## src/rtl/jtd_ctrl_param.sv

```systemverilog
// jtd_ctrl_param: two-road traffic-light controller with a BCD/7-segment phase countdown.
// Optional macro ALL_RED_EN inserts all-red clearance phases (S_AR1/S_AR2) after each yellow.
module jtd_ctrl_param #(
   parameter int TICK_DIV = 50000000,
   parameter int G1_TIME  = 25,
   parameter int G2_TIME  = 20,
   parameter int Y_TIME   = 5,
   parameter int AR_TIME  = 2,
   parameter int MAX_EXT  = 2
) (
   input  logic       clk,
   input  logic       rst,
   input  logic       sen1,
   input  logic       sen2,
   input  logic       ys,
   output logic       R1,
   output logic       G1,
   output logic       Y1,
   output logic       R2,
   output logic       G2,
   output logic       Y2,
   output logic [7:0] cnt_bcd,
   output logic [6:0] seg_tens,
   output logic [6:0] seg_ones
);

   localparam int PW = (TICK_DIV > 2) ? $clog2(TICK_DIV) : 1;
   localparam logic [PW-1:0] PRESC_LAST = PW'(TICK_DIV - 1);

   localparam logic [6:0] G1_LOAD = 7'(G1_TIME);
   localparam logic [6:0] G2_LOAD = 7'(G2_TIME);
   localparam logic [6:0] Y_LOAD  = 7'(Y_TIME);
   localparam logic [6:0] EXT_MAX = 7'(MAX_EXT);

`ifdef ALL_RED_EN
   localparam bit AR_ON = 1'b1;
`else
   localparam bit AR_ON = 1'b0;
`endif

   // Duration loaded when a yellow ends: clearance time or the opposite green.
   localparam logic [6:0] Y1_NEXT_LOAD = AR_ON ? 7'(AR_TIME) : G2_LOAD;
   localparam logic [6:0] Y2_NEXT_LOAD = AR_ON ? 7'(AR_TIME) : G1_LOAD;

   typedef enum logic [2:0] {
      S_G1    = 3'd0,
      S_Y1    = 3'd1,
      S_G2    = 3'd2,
      S_Y2    = 3'd3,
      S_FLASH = 3'd4
`ifdef ALL_RED_EN
      ,
      S_AR1   = 3'd5,
      S_AR2   = 3'd6
`endif
   } state_t;

   state_t        state_q;
   logic [6:0]    cnt_q;
   logic [6:0]    ext_q;
   logic          blink_q;
   logic [PW-1:0] presc_q;
   logic [2:0]    meta_q;
   logic [2:0]    sync_q;

   logic tick;
   logic sen1_s;
   logic sen2_s;
   logic ys_s;
   logic ext1_ok;
   logic ext2_ok;

   assign tick    = (presc_q == PRESC_LAST);
   assign sen1_s  = sync_q[0];
   assign sen2_s  = sync_q[1];
   assign ys_s    = sync_q[2];
   assign ext1_ok = sen1_s && !sen2_s && (ext_q < EXT_MAX);
   assign ext2_ok = sen2_s && !sen1_s && (ext_q < EXT_MAX);

   always_ff @(posedge clk or posedge rst) begin
      if (rst) begin
         presc_q <= '0;
      end else if (tick) begin
         presc_q <= '0;
      end else begin
         presc_q <= presc_q + PW'(1);
      end
   end

   // Two-flop synchronisers for {ys, sen2, sen1}.
   always_ff @(posedge clk or posedge rst) begin
      if (rst) begin
         meta_q <= '0;
         sync_q <= '0;
      end else begin
         meta_q <= {ys, sen2, sen1};
         sync_q <= meta_q;
      end
   end

   always_ff @(posedge clk or posedge rst) begin
      if (rst) begin
         state_q <= S_G1;
         cnt_q   <= G1_LOAD;
         ext_q   <= '0;
         blink_q <= 1'b0;
      end else if (state_q == S_FLASH) begin
         if (!ys_s) begin
            state_q <= S_G1;
            cnt_q   <= G1_LOAD;
            ext_q   <= '0;
            blink_q <= 1'b0;
         end else if (tick) begin
            blink_q <= ~blink_q;
         end
      end else if (ys_s) begin
         // Flash request overrides any pending hand-over or extension.
         state_q <= S_FLASH;
         ext_q   <= '0;
         blink_q <= 1'b1;
      end else if (tick) begin
         if (cnt_q > 7'd1) begin
            cnt_q <= cnt_q - 7'd1;
         end else begin
            case (state_q)
               S_G1: begin
                  if (ext1_ok) begin
                     cnt_q <= G1_LOAD;
                     ext_q <= ext_q + 7'd1;
                  end else begin
                     state_q <= S_Y1;
                     cnt_q   <= Y_LOAD;
                     ext_q   <= '0;
                  end
               end
               S_Y1: begin
`ifdef ALL_RED_EN
                  state_q <= S_AR1;
`else
                  state_q <= S_G2;
`endif
                  cnt_q <= Y1_NEXT_LOAD;
                  ext_q <= '0;
               end
               S_G2: begin
                  if (ext2_ok) begin
                     cnt_q <= G2_LOAD;
                     ext_q <= ext_q + 7'd1;
                  end else begin
                     state_q <= S_Y2;
                     cnt_q   <= Y_LOAD;
                     ext_q   <= '0;
                  end
               end
               S_Y2: begin
`ifdef ALL_RED_EN
                  state_q <= S_AR2;
`else
                  state_q <= S_G1;
`endif
                  cnt_q <= Y2_NEXT_LOAD;
                  ext_q <= '0;
               end
`ifdef ALL_RED_EN
               S_AR1: begin
                  state_q <= S_G2;
                  cnt_q   <= G2_LOAD;
                  ext_q   <= '0;
               end
               S_AR2: begin
                  state_q <= S_G1;
                  cnt_q   <= G1_LOAD;
                  ext_q   <= '0;
               end
`endif
               default: begin
                  state_q <= S_G1;
                  cnt_q   <= G1_LOAD;
                  ext_q   <= '0;
               end
            endcase
         end
      end
   end

   always_comb begin
      R1 = 1'b0;
      G1 = 1'b0;
      Y1 = 1'b0;
      R2 = 1'b0;
      G2 = 1'b0;
      Y2 = 1'b0;
      case (state_q)
         S_G1: begin
            G1 = 1'b1;
            R2 = 1'b1;
         end
         S_Y1: begin
            Y1 = 1'b1;
            R2 = 1'b1;
         end
         S_G2: begin
            R1 = 1'b1;
            G2 = 1'b1;
         end
         S_Y2: begin
            R1 = 1'b1;
            Y2 = 1'b1;
         end
`ifdef ALL_RED_EN
         S_AR1, S_AR2: begin
            R1 = 1'b1;
            R2 = 1'b1;
         end
`endif
         S_FLASH: begin
            Y1 = blink_q;
            Y2 = blink_q;
         end
         default: begin
            R1 = 1'b0;
         end
      endcase
   end

   function automatic logic [6:0] seg7(input logic [3:0] d);
      logic [6:0] s;
      case (d)
         4'd0:    s = 7'h7E;
         4'd1:    s = 7'h30;
         4'd2:    s = 7'h6D;
         4'd3:    s = 7'h79;
         4'd4:    s = 7'h33;
         4'd5:    s = 7'h5B;
         4'd6:    s = 7'h5F;
         4'd7:    s = 7'h70;
         4'd8:    s = 7'h7F;
         4'd9:    s = 7'h7B;
         default: s = 7'h00;
      endcase
      return s;
   endfunction

   logic [3:0] tens_w;
   logic [3:0] ones_w;
   logic       flash_w;

   assign flash_w = (state_q == S_FLASH);

   // Binary-to-BCD for 0..99: pick the largest multiple of ten not above cnt.
   always_comb begin
      tens_w = 4'd0;
      for (int i = 1; i < 10; i++) begin
         if (cnt_q >= 7'(10 * i)) begin
            tens_w = 4'(i);
         end
      end
      ones_w = 4'(cnt_q - (7'(tens_w) * 7'd10));
   end

   always_comb begin
      cnt_bcd  = 8'h00;
      seg_tens = 7'h00;
      seg_ones = 7'h00;
      if (!flash_w) begin
         cnt_bcd  = {tens_w, ones_w};
         seg_ones = seg7(ones_w);
         if (tens_w != 4'd0) begin
            seg_tens = seg7(tens_w);
         end
      end
   end

endmodule

```

## config.mk

```make
export PLATFORM = ihp-sg13g2
export DESIGN_NAME = jtd_ctrl_param
export DESIGN_NICKNAME = d
export VERILOG_FILES = /design/src/rtl/jtd_ctrl_param.sv
export SDC_FILE = /design/constraint.sdc
export NUM_CORES = 1
export LEC_CHECK = 0
export ABC_AREA = 1
export BUFFER_PORTS_ARGS = -buffer_cell sg13g2_buf_2
export CAP_MARGIN = 20
export CORE_UTILIZATION = 43
export CTS_CLUSTER_DIAMETER = 200
export DETAILED_ROUTE_END_ITERATION = 8
export PLACE_DENSITY = 0.68
export SLEW_MARGIN = 20
export SYNTH_ARGS = -nofsm -noshare
export SYNTH_HDL_FRONTEND = slang
export SYNTH_SLANG_ARGS = --single-unit
```

## constraint.sdc

```tcl
create_clock -name clk -period 5.4 [get_ports clk]
set_clock_uncertainty 0.2 [all_clocks]
set_input_delay 1.08 -clock clk [delete_from_list [all_inputs] [get_ports clk]]
set_output_delay 1.08 -clock clk [all_outputs]
set_load 0.05 [all_outputs]
```

==> qor.yml, run 1 <==
sta:
  hold_viol_final: 0
  setup_viol: 0
  fmax_ghz: 0.303
  tightest_slew_ns: 0.329
  rsz0062_at_grt: "false"
  relSlewSlack_pct: 86.9
  drv_fanout: 0
  drv_slew: 0
  final.setup.tns_ns: 0
  min_period_over_period_pct: 61.2
  finalCriticalPeriod_ns: 3.30
power:
  peakVddDrop_v: 0.00464
  leakage_nw: 357
  power_density_mw_per_mm2: 287
  finalPower_mw: 1.49
worst_setup_path:
  cp-end-kind: "primary output"
  cp_common_cell: "nand2_1"
  cp_top_family: "simple AND/OR/NAND/NOR gates"
  arrival_ns: 2.02
  start_kind: "register"
  crit_chain: "nor2_1 > a21oi_1 > nand2_1 > nand2_1 > nand2_1 > nand2_1 > nand2_1 > nand2_1 > inv_1 > nand2_1 > nand2_1 > inv_1 > o21ai_1 > nor2_1 > nor3_1 > nor2b_1 > buf_2"
  cp_data_required_time_ns: 4.12
  critPathKind: "register to primary output"
  crit_buf_inv: 3
  path_max_fanout: 6
  cpPeakStageDelay_ns: 0.21
  slowest_stage: "dfrbpq_1"
floorplanning:
  dieArea_mm2: 0.0194
  taps: 0
  core_area_mm2: 0.0106
  initial_core_util_pct: 44.1
  fp.dieH_um: 139
  io_pins: 33
  die_w_um: 139
  rows: 27
status:
  status: "finished, final reports clean"
synth:
  yosys-top-cells-area: "dfrbpq_1, nor2_1, nand2_1"
  synth_warnings: 1
  ys_types: 23
  synth_area_leader_cell: "dfrbpq_1"
  ys_seq_area_share_pct: 47.2
  yosys_register_bits: 45
  syn_avg_cell_area_um2: 13.5
  syn_nets: 350
  synth_top_cell_area_share_pct: 47.2
  syn_area_mm2: 0.00467
  synth_cells: 345
clock_tree:
  cts_root_buf: "buf_4"
  cts_buffers: 9
  cts_resized: 0
  cts.sinks: 45
  h-tree-depth: 3
  clockBufferDepth: 2
  clk_latency_ns: 0.23
  cts_setup_buffers: 0
  cts.clk_slew.worst_paths_ns: 0.04
  cts_tree: "done"
place:
  dp_hpwl_um: 6230
  port_buffers: 32
  gp_congestion: 0.466
hold_path:
  worstHoldPathType: "register to register"
grt:
  grt_pass1_vias: 2360
  overflow: 0
  grt_max_degree: 9
  grt_pass1_wl_um: 13100
  antenna_found_initial: 0
  grt.total_usage_pct: 5.81
drt:
  via_count: 2310
  drcViolationCount: 0
  wl_um: 7800
  drt_iter0_drc: 104
  wl_per_cell_um: 19.5
  drt_pre_antenna_iters: 4
  viasPerCell: 5.78
  ant_nets: 0
layout:
  diodes: 0
  drive_gt1_share_pct: 12.3
  areaGrowthSynthToFinish_pct: 11.7
  fin_nets: 404
run:
  drv_cap: 0
==> sequential cells by signal, indices dropped and copies added, names as in the netlist <==
name     count
meta_q       3
blink_q      1
presc_q     26
sync_q       3
state_q      3
ext_q        2
cnt_q        7
==> power by group <==
group | switching (mW) | internal (mW)
registers | 0.0221 | 0.494
logic | 0.613 | 0.229
clock network | 0.0726 | 0.0629
==> metal layers <==
layer   GRT usage [%]  routed length (um)  share of wire, %
Metal3           9.32                3440                44
Metal5              0                   0                 0
Metal2           14.6                4280                55
Metal4              0                  85               1.1
==> final cells by class <==
type / instances / area, um2
clock buffer: 9 / 131
clock inverter: 3 / 16.3
fill: 631 / 5370
inverter: 58 / 316
multi-input combinational: 240 / 2140
sequential: 45 / 2200
timing repair buffer: 45 / 412
==> what timing repair did <==
action	CTS	global route
hold endpoints to repair	3	0
endpoints found under the setup margin	0	0
hold buffers	3	0
==> through the flow <==
| step | instance area, um2 | setup WS, ns | utilization [%] | hold slack [ns] | std cells |
|---|---|---|---|---|---|
| after floorplan | 4670 | 2.46 | - | -0.0164 | 345 |
| after global placement | 5020 | 2.38 | 47.4 | -0.0159 | 385 |
| after detailed placement | 5020 | 2.38 | 47.4 | -0.0158 | 385 |
| after CTS | 5210 | 2.12 | 49.3 | 0.0887 | 400 |
| after global routing | 5210 | 1.81 | 49.3 | 0.101 | 400 |
| final | 5210 | 2.10 | 49.3 | 0.0834 | 400 |
==> synth_stat cells <==
cell type and n:
a21o_1 2, nor2b_1 9, a21oi_1 30, nor2_1 53, nand4_1 4, nand2_1 52, nor4_1 5, buf_1 2
nand2_2 2, xnor2_1 10, and2_1 1, nor3_1 15, nor2_2 2, a22oi_1 3, inv_1 58, nand3_1 16
xor2_1 5, nor3_2 3, a221oi_1 1, o21ai_1 21, nor2b_2 1, nand2b_1 5, dfrbpq_1 45
==> cells in the final DEF (no fill, tap or decap), types with 10 or more instances in the layout <==
cell and count:
inv_1 61, nor2_1 53, nand2_1 52, dfrbpq_1 45
buf_2 32, a21oi_1 30, o21ai_1 21, nand3_1 16
nor3_1 15, xnor2_1 10, buf_1 10
==> cell families after synthesis <==
family                 count (synthesis)  share of synthesized area (%)
XOR/XNOR                              15                           4.66
AND/OR/NAND/NOR                      168                           29.6
AO/OA/AOI/OAI                         57                           11.5
buffers and inverters                 60                           7.07
flip-flops                            45                           47.2
==> worst paths after layout <==
kind / from / to / slack (ns) / depth (start not counted)
max: cnt_q[1] / seg_ones[3] / 2.10 / 17
min in group asynchronous: rst / presc_q[16] / 0.92 / 2
min: presc_q[2] / presc_q[2] / 0.08 / 1
min reg2reg: presc_q[2] / presc_q[2] / 0.08 / 1
max reg2reg: presc_q[0] / presc_q[19] / 3.19 / 12
max in group asynchronous: rst / sync_q[2] / 3.56 / 4
No activity file was read; power rests on OpenSTA's default activity.
==> run 2: changes to the inputs <==
--- a/config.mk
+++ b/config.mk
@@ -5,13 +5,13 @@
 export SDC_FILE = /design/constraint.sdc
 export NUM_CORES = 1
 export LEC_CHECK = 0
-export ABC_AREA = 1
+export ABC_AREA = 0
 export BUFFER_PORTS_ARGS = -buffer_cell sg13g2_buf_2
 export CAP_MARGIN = 20
 export CORE_UTILIZATION = 43
 export CTS_CLUSTER_DIAMETER = 200
 export DETAILED_ROUTE_END_ITERATION = 8
-export PLACE_DENSITY = 0.68
+export PLACE_DENSITY = 0.67
 export SLEW_MARGIN = 20
 export SYNTH_ARGS = -nofsm -noshare
 export SYNTH_HDL_FRONTEND = slang
==> constraint.sdc (replaced) <==
create_clock -name clk -period 3.3 [get_ports clk]
set_clock_uncertainty 0.2 [all_clocks]
set_input_delay 0.66 -clock clk [delete_from_list [all_inputs] [get_ports clk]]
set_output_delay 0.66 -clock clk [all_outputs]
set_load 0.05 [all_outputs]
==> qor.yml, run 2 <==
layout:
  areaGrowthSynthToFinish_pct: 8.19
  final_common_cell: "nor2_1"
  finalNonFillerCells: 470  # +18%
  drive_gt1_share_pct: 9.36  # -2.9 points
  diodes: 0  # unchanged
  stdcell_area_mm2: 0.00623  # +20%
  largestRegisters: "presc_q (26), cnt_q (7)"
  final_cell_mix: "nor2_1, dfrbpq_1, o21ai_1"
  regMostFlops: "presc_q"
  fin_nets: 474  # +17%
  largest_reg_flops: 26  # unchanged
sta:
  min_period_over_period_pct: 88.4
  finalCriticalPeriod_ns: 2.92
  fmax_ghz: 0.343
  final.setup.tns_ns: 0  # unchanged
  finalWorstSetupSlack_ns: 0.382  # -1.72 ns
  tightest_slew_ns: 0.353  # +0.0242 ns
  rsz0062_at_grt: "false"
  setup_viol: 0  # unchanged
  relSlewSlack_pct: 85.9  # -0.96 points
  drv_slew: 0  # unchanged
  hold_viol_final: 0  # unchanged
  drv_fanout: 0  # unchanged
drt:
  drt_pre_antenna_iters: 4  # unchanged
  ant_nets: 0  # unchanged
  wl_metal2_um: 5790  # +35%
  route.metal3.wl_um: 4360  # +27%
  drcViolationCount: 0  # unchanged
  top_layer_used: "Metal4"
  viasPerCell: 6.50  # +13%
  wl_per_cell_um: 22.6  # +16%
  wl_um: 10600  # +36%
  wl_metal4_um: 495  # +480%
  drt_iter0_drc: 210  # +100%
  via_count: 3054  # +32%
clock_tree:
  cts_resized: 0  # unchanged
  h-tree-depth: 3  # unchanged
  cts_buffers: 9  # unchanged
  cts_root_buf: "buf_4"
  cts_tree: "done"
  clockBufferDepth: 2  # unchanged
  clk_latency_ns: 0.23  # about the same
  cts.sinks: 45  # unchanged
  cts.clk_slew.worst_paths_ns: 0.04  # about the same
synth:
  yosys-top-cells-area: "dfrbpq_1, nor2_1, o21ai_1"
  synth.most_common_cell: "nor2_1"
  synth_top_cell_area_share_pct: 38.3  # -8.9 points
  syn_avg_cell_area_um2: 13.7  # +0.84%
  syn_nets: 427  # +22%
  ys_types: 28  # +22%
  syn_area_mm2: 0.00576  # +23%
  yosys-top-cells-count: "nor2_1, dfrbpq_1, o21ai_1, nand2_1, inv_1"
  synth_flop_cell: "dfrbpq_1"
  yosys_register_bits: 45  # unchanged
  synth_area_leader_cell: "dfrbpq_1"
  synth_cells: 422  # +22%
  ys_seq_area_share_pct: 38.3  # -8.9 points
  synth_warnings: 1  # unchanged
power:
  peakVddDrop_v: 0.00447  # -3.8%
  leakage_nw: 445  # +24%
  power_density_mw_per_mm2: 308  # +7.5%
worst_setup_path:
  critPathKind: "register to primary output"
  path_max_fanout: 8  # +2
  start_kind: "register"
  cp-end-kind: "primary output"
  arrival_ns: 2.06  # +0.04 ns
  cp_data_required_time_ns: 2.44  # -1.68 ns
floorplanning:
  core_area_mm2: 0.0131  # +23%
  die_w_um: 151  # +8.3%
  taps: 0  # unchanged
  rows: 30  # +11%
  io_pins: 33  # unchanged
  initial_core_util_pct: 44.1  # about the same
  dieArea_mm2: 0.0227  # +17%
  fp.dieH_um: 151  # +8.3%
grt:
  grt_pass1_vias: 2979  # +26%
  antenna_found_initial: 0  # unchanged
  grt_pass1_wl_um: 17500  # +33%
  overflow: 0  # unchanged
  grt_max_degree: 9  # unchanged
  grt.total_usage_pct: 6.53  # +0.72 points
place:
  gp_congestion: 0.482  # +3.4%
  dp_slack_ns: 0.677  # -1.71 ns
  dp_hpwl_um: 8300  # +33%
  port_buffers: 32  # unchanged
  placed_area_mm2: 0.00604  # +20%
  dpl.cell_count: 455  # +18%
status:
  status: "finished, final reports clean"
run:
  drv_cap: 0  # unchanged
hold_path:
  worstHoldPathType: "register to register"
[run 2: cell count changes in the layout (fill, tap and decap cells not counted), sizes merged, moves of 10 or more]
cell / change
a221oi: +12
and2: +13
o21ai: +15
buf: +24
inv: -32
nand2: -19
xnor2: +11
a22oi: +10
[run 2: power by group]
group          total (mW)  switching (mW)  internal (mW)
Clock               0.216           0.113          0.103
Sequential          0.798          0.0277          0.770
Combinational       0.906           0.625          0.281
Total                1.92           0.765           1.15
[run 2: worst max-delay path, stage by stage (launching register included)]
cell      delay (ns)
dfrbpq_1        0.23
buf_1           0.14
buf_1           0.15
nor2b_1         0.06
o21ai_1         0.13
nand3_1         0.29
o21ai_1         0.31
nand3_1         0.17
a221oi_1        0.18
buf_2           0.18
[run 2: path summary, 6_finish.rpt]
kind	start	slack (ns)	cells past startpoint	end
max in group asynchronous	rst	1.75	5	state_q[1]
min in group asynchronous	rst	0.48	2	presc_q[3]
min	presc_q[6]	0.08	1	presc_q[6]
min reg2reg	presc_q[6]	0.08	1	presc_q[6]
max	cnt_q[3]	0.38	9	seg_ones[4]
max reg2reg	presc_q[0]	1.29	7	cnt_q[2]
[run 2: what timing repair did]
item,CTS,global route
setup buffers,0,0
hold buffers,3,0
endpoints found under the hold margin,3,0
[run 2: layout make-up]
type                       count  area [um2]
clock inverter                 3        16.3
clock buffer                   9         131
timing repair buffer          69         586
fill                         810        6830
inverter                      26         142
sequential                    45        2200
multi-input combinational    318        3150
[run 2: through the flow]
stage	total power [mW]	hold WS (ns)	utilization, %
floorplan	1.50	-0.0164	-
global placement	1.70	-0.0155	46.2
CTS	1.92	0.0916	47.7
global route	2.03	0.102	47.7
finish	1.92	0.0829	47.7
detailed placement	1.70	-0.0158	46.2
[run 2: logic make-up (layout without fill, tap and decap cells)]
kind of cell	after synthesis	in the layout	synth area share, %
and+or+nand+nor	190	190	28.9
muxes	5	5	1.57
AOI/OAI and AO/OA	95	95	17.2
xor gates and xnor gates	28	28	7.06
DFF	45	45	38.3
buffers and inverters	59	107	6.99
[run 2: metal layers]
layer | vias to the layer above | global-route usage (%)
Metal2 | 1371 | 17.5
Metal4 | 0 | 0
Metal1 | 1592 | -
Metal3 | 91 | 9.50
Metal5 | - | 0
